==> config.mk <==
export PLATFORM = asap7
export DESIGN_NAME = lcc_reply_collector
export DESIGN_NICKNAME = d
export VERILOG_FILES = /design/src/rtl/lcc_reply_collector.sv
export SDC_FILE = /design/constraint.sdc
export NUM_CORES = 1
export LEC_CHECK = 0
export CAP_MARGIN = 40
export CORE_MARGIN = 1
export CORE_UTILIZATION = 42
export CORNER = BC
export CTS_CLUSTER_DIAMETER = 15
export DETAILED_ROUTE_END_ITERATION = 10
export DONT_BUFFER_PORTS = 1
export PLACE_DENSITY = 0.55
export SETUP_SLACK_MARGIN = 50.0
export SYNTH_ARGS = -nofsm -noshare
export SYNTH_HDL_FRONTEND = slang
export SYNTH_SLANG_ARGS = --single-unit
export TNS_END_PERCENT = 50
==> constraint.sdc <==
# times in ps, capacitances in fF
create_clock -name clk -period 440 [get_ports clk]
set_input_delay 66 -clock clk [delete_from_list [all_inputs] [get_ports clk]]
set_output_delay 66 -clock clk [all_outputs]
set_load 2 [all_outputs]
==> src/rtl/lcc_reply_collector.sv <==
// Collects the 4-byte LCC reply (echo, data_hi, data_lo, xor checksum) after each request,
// validates it and reports either the payload word or a classified, counted error.
module lcc_reply_collector #(
  parameter logic [19:0] TIMEOUT = 20'd80640,
  parameter logic [7:0]  ERR_SAT = 8'd255
) (
  input  logic        clk,
  input  logic        reset,
  input  logic        iRqStart,
  input  logic [7:0]  iRqNum,
  input  logic [7:0]  iData,
  input  logic        iValid,
  output logic [15:0] oWord,
  output logic [7:0]  oNum,
  output logic        oStrobe,
  output logic        oErr,
  output logic [1:0]  oErrCode,
  output logic [7:0]  oErrCnt,
  output logic        oBusy
);

  typedef enum logic [1:0] {
    IDLE       = 2'd0,
    WAIT_FIRST = 2'd1,
    RECEIVE    = 2'd2,
    CHECK      = 2'd3
  } state_t;

  localparam logic [1:0] ERR_TIMEOUT = 2'd0;
  localparam logic [1:0] ERR_ECHO    = 2'd1;
  localparam logic [1:0] ERR_CSUM    = 2'd2;
  localparam logic [1:0] ERR_OVERRUN = 2'd3;

  state_t      state_r;
  logic [7:0]  num_r;
  logic [1:0]  idx_r;
  logic [19:0] timer_r;
  logic [7:0]  frame_r [4];

  function automatic logic [7:0] frame_csum(input logic [7:0] b0, input logic [7:0] b1,
                                            input logic [7:0] b2);
    return b0 ^ b1 ^ b2;
  endfunction

  function automatic logic [7:0] sat_inc(input logic [7:0] cnt);
    return (cnt == ERR_SAT) ? cnt : cnt + 8'd1;
  endfunction

  // Reply FSM with registered outputs; a new request always wins over a byte or a check.
  always_ff @(posedge clk) begin
    if (reset) begin
      state_r  <= IDLE;
      num_r    <= 8'd0;
      idx_r    <= 2'd0;
      timer_r  <= 20'd0;
      for (int i = 0; i < 4; i++) frame_r[i] <= 8'd0;
      oWord    <= 16'd0;
      oNum     <= 8'd0;
      oStrobe  <= 1'b0;
      oErr     <= 1'b0;
      oErrCode <= 2'd0;
      oErrCnt  <= 8'd0;
      oBusy    <= 1'b0;
    end else begin
      oStrobe <= 1'b0;
      oErr    <= 1'b0;
      if (iRqStart) begin
        // Any request outside IDLE aborts whatever frame was pending.
        if (state_r != IDLE) begin
          oErr     <= 1'b1;
          oErrCode <= ERR_OVERRUN;
          oErrCnt  <= sat_inc(oErrCnt);
        end
        num_r   <= iRqNum;
        idx_r   <= 2'd0;
        timer_r <= 20'd0;
        state_r <= WAIT_FIRST;
        oBusy   <= 1'b1;
      end else begin
        case (state_r)
          IDLE: begin
            oBusy <= 1'b0;
          end
          WAIT_FIRST, RECEIVE: begin
            if (iValid) begin
              frame_r[idx_r] <= iData;
              idx_r          <= idx_r + 2'd1;
              timer_r        <= 20'd0;
              state_r        <= (idx_r == 2'd3) ? CHECK : RECEIVE;
            end else if (timer_r == TIMEOUT - 20'd1) begin
              oErr     <= 1'b1;
              oErrCode <= ERR_TIMEOUT;
              oErrCnt  <= sat_inc(oErrCnt);
              state_r  <= IDLE;
              oBusy    <= 1'b0;
            end else begin
              timer_r <= timer_r + 20'd1;
            end
          end
          CHECK: begin
            state_r <= IDLE;
            oBusy   <= 1'b0;
            // Echo failure is reported even when the checksum is also wrong.
            if (frame_r[0] != num_r) begin
              oErr     <= 1'b1;
              oErrCode <= ERR_ECHO;
              oErrCnt  <= sat_inc(oErrCnt);
            end else if (frame_r[3] != frame_csum(frame_r[0], frame_r[1], frame_r[2])) begin
              oErr     <= 1'b1;
              oErrCode <= ERR_CSUM;
              oErrCnt  <= sat_inc(oErrCnt);
            end else begin
              oStrobe <= 1'b1;
              oWord   <= {frame_r[1], frame_r[2]};
              oNum    <= num_r;
            end
          end
          default: begin
            state_r <= IDLE;
            oBusy   <= 1'b0;
          end
        endcase
      end
    end
  end

endmodule
# == Yosys cells after proc, flatten, opt, wreduce, memory -nomap -nowiden ==
# Memories as Yosys holds them, arrays and structs flattened.
# Cells that the tools add are included.
# op_classes
add_sub_neg,3
mul,0
div_mod_pow,0
n_lt_le_gt_ge,0
n_eq_ne,15
shift,0
mux,43
n_bitwise,6
reduce_logical,16
# ops
cell,count
8-bit two-way mux,8
20-bit two-way mux,2
"20-bit by 1-bit adder with 20-bit output, second input constant",1
"20-bit by 17-bit == test with 1-bit output, second input constant",1
1-bit two-way mux,20
2-bit two-way mux,8
8-bit != test,2
8-bit case mux with 2 select lines,1
8-bit XOR,2
2-bit AND reduction,5
"3-bit != test, second input constant",3
"8-bit by 1-bit adder with 8-bit output, second input constant",1
"8-bit == test, second input constant",1
"4-bit != test, second input constant",2
2-bit case mux with 2 select lines,2
8-bit OR reduction,1
"2-bit == test, second input constant",3
2-bit OR reduction,3
5-bit AND reduction,1
1-bit NOT,4
1-bit case mux with 2 select lines,2
4-bit AND reduction,1
2-bit nonzero test,2
4-bit OR reduction,1
6 further kinds,6
# word_totals
reg_bits,69
latchBits,0
ram_bits,32
mem_bits_ro,0
output_inout_bits,37
memories,1
# mem_list
name,depth,word_bits,rd,rd_ports_with_merged_regs,wr,line_no,text
frame_r,4,8,4,0,4,38,logic [7:0] frame_r [4];

# == Longest topological paths before layout ==
# depth
ltp_word,8
ltp_mapped,9

# == Least setup slack after synthesis ==
# OpenSTA, ideal clock, no wires.
# synth_path
kind,reg-to-reg
start,memory frame_r[1][4]
end,register oErrCnt[5]
setup_ps,15.3
arrival_time_ps,235.3
slack_ps,189.4
path_stages_with_launch,8
n_path_buf,1
synth_period_minus_slack_ps,250.6
cell_sequence,DFFHQNx1 XOR2x2 XNOR2x2 OR5x1 OR5x1 BUFx4f NAND3x1 AND3x1
# synth_rtl
element,line_no,text
"start, declared",38,
"end signal, assigned",72,oErrCnt <= sat_inc(oErrCnt);
"end signal, assigned",93,oErrCnt <= sat_inc(oErrCnt);
"end signal, assigned",107,oErrCnt <= sat_inc(oErrCnt);
"end, declared",18,"output logic [7:0] oErrCnt,"

==> impl_metrics.json <==
{
  "cp-start-kind": "flop",
  "path_class": "flop to flop",
  "finalHoldViolations": 0,
  "grt_pass1_vias": 4090,
  "num_rows": 48,
  "reg2reg_depth": 6,
  "drv_cap": 0,
  "die_w_um": 15.1,
  "multi_input_area_um2": 37.9,
  "syn2layout_area_growth_pct": 4.60,
  "worstSetupEndpointType": "flop",
  "synth-main-ff-cell": "DFFHQNx1",
  "fmax_mhz": 3540,
  "post_drt_wl_per_cell_um": 2.08,
  "core_region_area_um2": 170,
  "ir_worst_vdd_uv": 2950,
  "start_util_pct": 42.7,
  "synth.distinct_cells": 33,
  "synth_xor_area_share_pct": 7.95,
  "io_buffers": 0,
  "cts_tree": "done",
  "die_area_um2": 229,
  "io_pins": 57,
  "ys_warn_count": 1,
  "root_buffer": "BUFx4",
  "wl_m4_um": 99,
  "fin_worst_skew_ps": 3.80,
  "hpwl_um": 957,
  "syn-instance-count": 549,
  "grt_pass1_wl_um": 2080,
  "cp_data_required_time_ps": 486,
  "synth_top_area_share_pct": 40.6,
  "syn_avg_cell_area_um2": 0.132,
  "fin_tns_setup_ps": 0,
  "ctsHtreeMaxLevel": 3,
  "fin_crit_sh_pct": 64.1,
  "synth.most_common_cell": "DFFHQNx1",
  "fill_cells": 892,
  "hold_depth": 1,
  "cts_made_buffers": 9,
  "synth_nets": 569,
  "synthAdderAreaFrac_pct": 0,
  "critPathMaxFanout": 15,
  "synth-compound-area-share_pct": 20.5,
  "drt_iter0_markers": 85,
  "ys_top_cells_by_area": "DFFHQNx1 (41%), NAND2x1 (5.8%), OA211x2 (5.5%)",
  "clock_sinks": 101,
  "worstMarginPinSlew_ps": 134,
  "nets": 552,
  "drive_above_1_share_pct": 28.5,
  "drc": 0,
  "pwr_density_cell_nw_per_um2": 8250,
  "track_usage_pct": 7.14,
  "grt-ovfl-total": 0,
  "die_y_um": 15.1,
  "outcome": "finished, final reports clean",
  "ys_top_cells_by_count": "DFFHQNx1 (101), INVx1 (70), NAND2x1 (48)",
  "via_per_inst": 7.13,
  "gp_congestion": 0.522,
  "yosysSeqAreaShare_pct": 40.6,
  "synth_area_leader_cell": "DFFHQNx1",
  "clk_latency_ps": 51,
  "cts_resized": 0,
  "slew_headroom_pct": 58.0,
  "grt_max_degree": 50,
  "drtPass1Iterations": 4,
  "seqCellArea_um2": 29.5,
  "cts_max_path_buffers": 2,
  "setup_slack_ps": 158,
  "slew_violations": 0,
  "cts_setup_buffers": 0,
  "antenna_left": 0,
  "drt-total-wl_um": 1320,
  "rsz0062_at_grt": "no",
  "hold_path_class": "input port to flop",
  "antennaDiodeCount": 0,
  "critPathArrivalTime_ps": 328,
  "dr_total_vias": 4515,
  "fin_crit_ps": 282,
  "hold_buffers": 0,
  "cts.clk_slew.worst_paths_ps": 23,
  "synth_comb_area_leader": "simple AND/OR/NAND/NOR gates",
  "setup_viol": 0,
  "p_leak_nw": 49.9,
  "async_flop_share_pct": 0,
  "place_ws_ps": 144,
  "ys_ff_latch": 101,
  "netlist_area_um2": 72.6,
  "synth_simple_gate_area_share_pct": 23.7,
  "wl_m2_um": 603,
  "dr_wl_m3_um": 564
}
==> where the power goes <==
group / internal (W) / total [W] / switching (W)
clock network: 0.0000912 / 0.000225 / 0.000134
registers: 0.000350 / 0.000356 / 0.00000606
logic: 0.0000219 / 0.0000454 / 0.0000235
total: 0.000463 / 0.000626 / 0.000163
==> final cells by class <==
type	count	share of cell area, %
multi-input cells	348	49.9
repair buffers	2	0.230
clock buffers	10	1.79
flip-flops and latches	101	38.8
well taps	96	3.69
clock inverters	6	1.63
inverters	70	4.03
==> worst max-delay path: stages (launching register included) <==
cell      delay (ps)
DFFHQNx1          51
XOR2x2            33
XNOR2x2           25
OR5x1             31
OR5x1             70
NAND3x1           41
AOI211x1          22
==> metrics by stage <==
stage / power (W) / cells / util, % / hold slack, ps / area [µm²]
global route: 0.000643 / 633 / 44.7 / 10.1 / 75.9
global placement: 0.000415 / 617 / 43.1 / 39.1 / 73.4
finish: 0.000626 / 633 / 44.7 / 14.8 / 75.9
detailed placement: 0.000416 / 617 / 43.1 / 40.0 / 73.4
CTS: 0.000630 / 633 / 44.7 / 13.1 / 75.9
floorplan: 0.000415 / 549 / - / 36.7 / 72.6
==> flip-flops by register name (all words and copies together) (netlist names) <==
name / count
oErrCnt: 8
timer_r: 20
idx_r: 2
oNum: 8
oErr: 1
state_r: 2
oErrCode: 2
oWord: 16
oBusy: 1
oStrobe: 1
frame_r: 32
num_r: 8
==> per-layer routing <==
| layer | GRT usage [%] | up-vias | part of all wire, % |
|---|---|---|---|
| M5 | 2.50 | 0 | 3.7 |
| M4 | 2.28 | 35 | 7.5 |
| M3 | 12.7 | 176 | 43 |
| M2 | 17.6 | 2469 | 46 |
| M7 | 0 | - | 0 |
| M6 | 0 | 0 | 0 |
| M1 | - | 1835 | - |
==> cells by family (layout without fill, tap and decap cells) <==
group                     Yosys count  count (layout)
AOI/OAI and AO/OA                 129             129
xor gates and xnor gates           36              36
buffers and inverters             100              88
DFF                               101             101
and+or+nand+nor                   183             183
==> worst paths after layout <==
path                            slack (ps)          start       endpoint
worst max-delay path                   158  frame_r[1][4]    oErrCode[0]
worst min-delay path                    15       iData[4]  frame_r[0][4]
worst max register to register         158  frame_r[1][4]    oErrCode[0]
worst min register to register          40     timer_r[7]     timer_r[7]
==> cell usage in the layout (no fill, tap or decap), types with 8 or more instances in the layout <==
| master | synthesis | layout |
|---|---|---|
| BUFx4 | 0 | 9 |
| OR5x1 | 8 | 8 |
| OR3x1 | 24 | 24 |
| AO21x1 | 26 | 26 |
| DFFHQNx1 | 101 | 101 |
| OA211x2 | 34 | 34 |
| NAND2x1 | 48 | 48 |
| NOR2x1 | 10 | 10 |
| XNOR2x2 | 22 | 22 |
| AND4x1 | 8 | 8 |
| OA21x2 | 24 | 24 |
| XOR2x2 | 14 | 14 |
| AND2x2 | 21 | 21 |
| INVx1 | 70 | 70 |
| OAI21x1 | 29 | 29 |
| AND3x1 | 35 | 35 |
(Power assumes the default switching activity.)
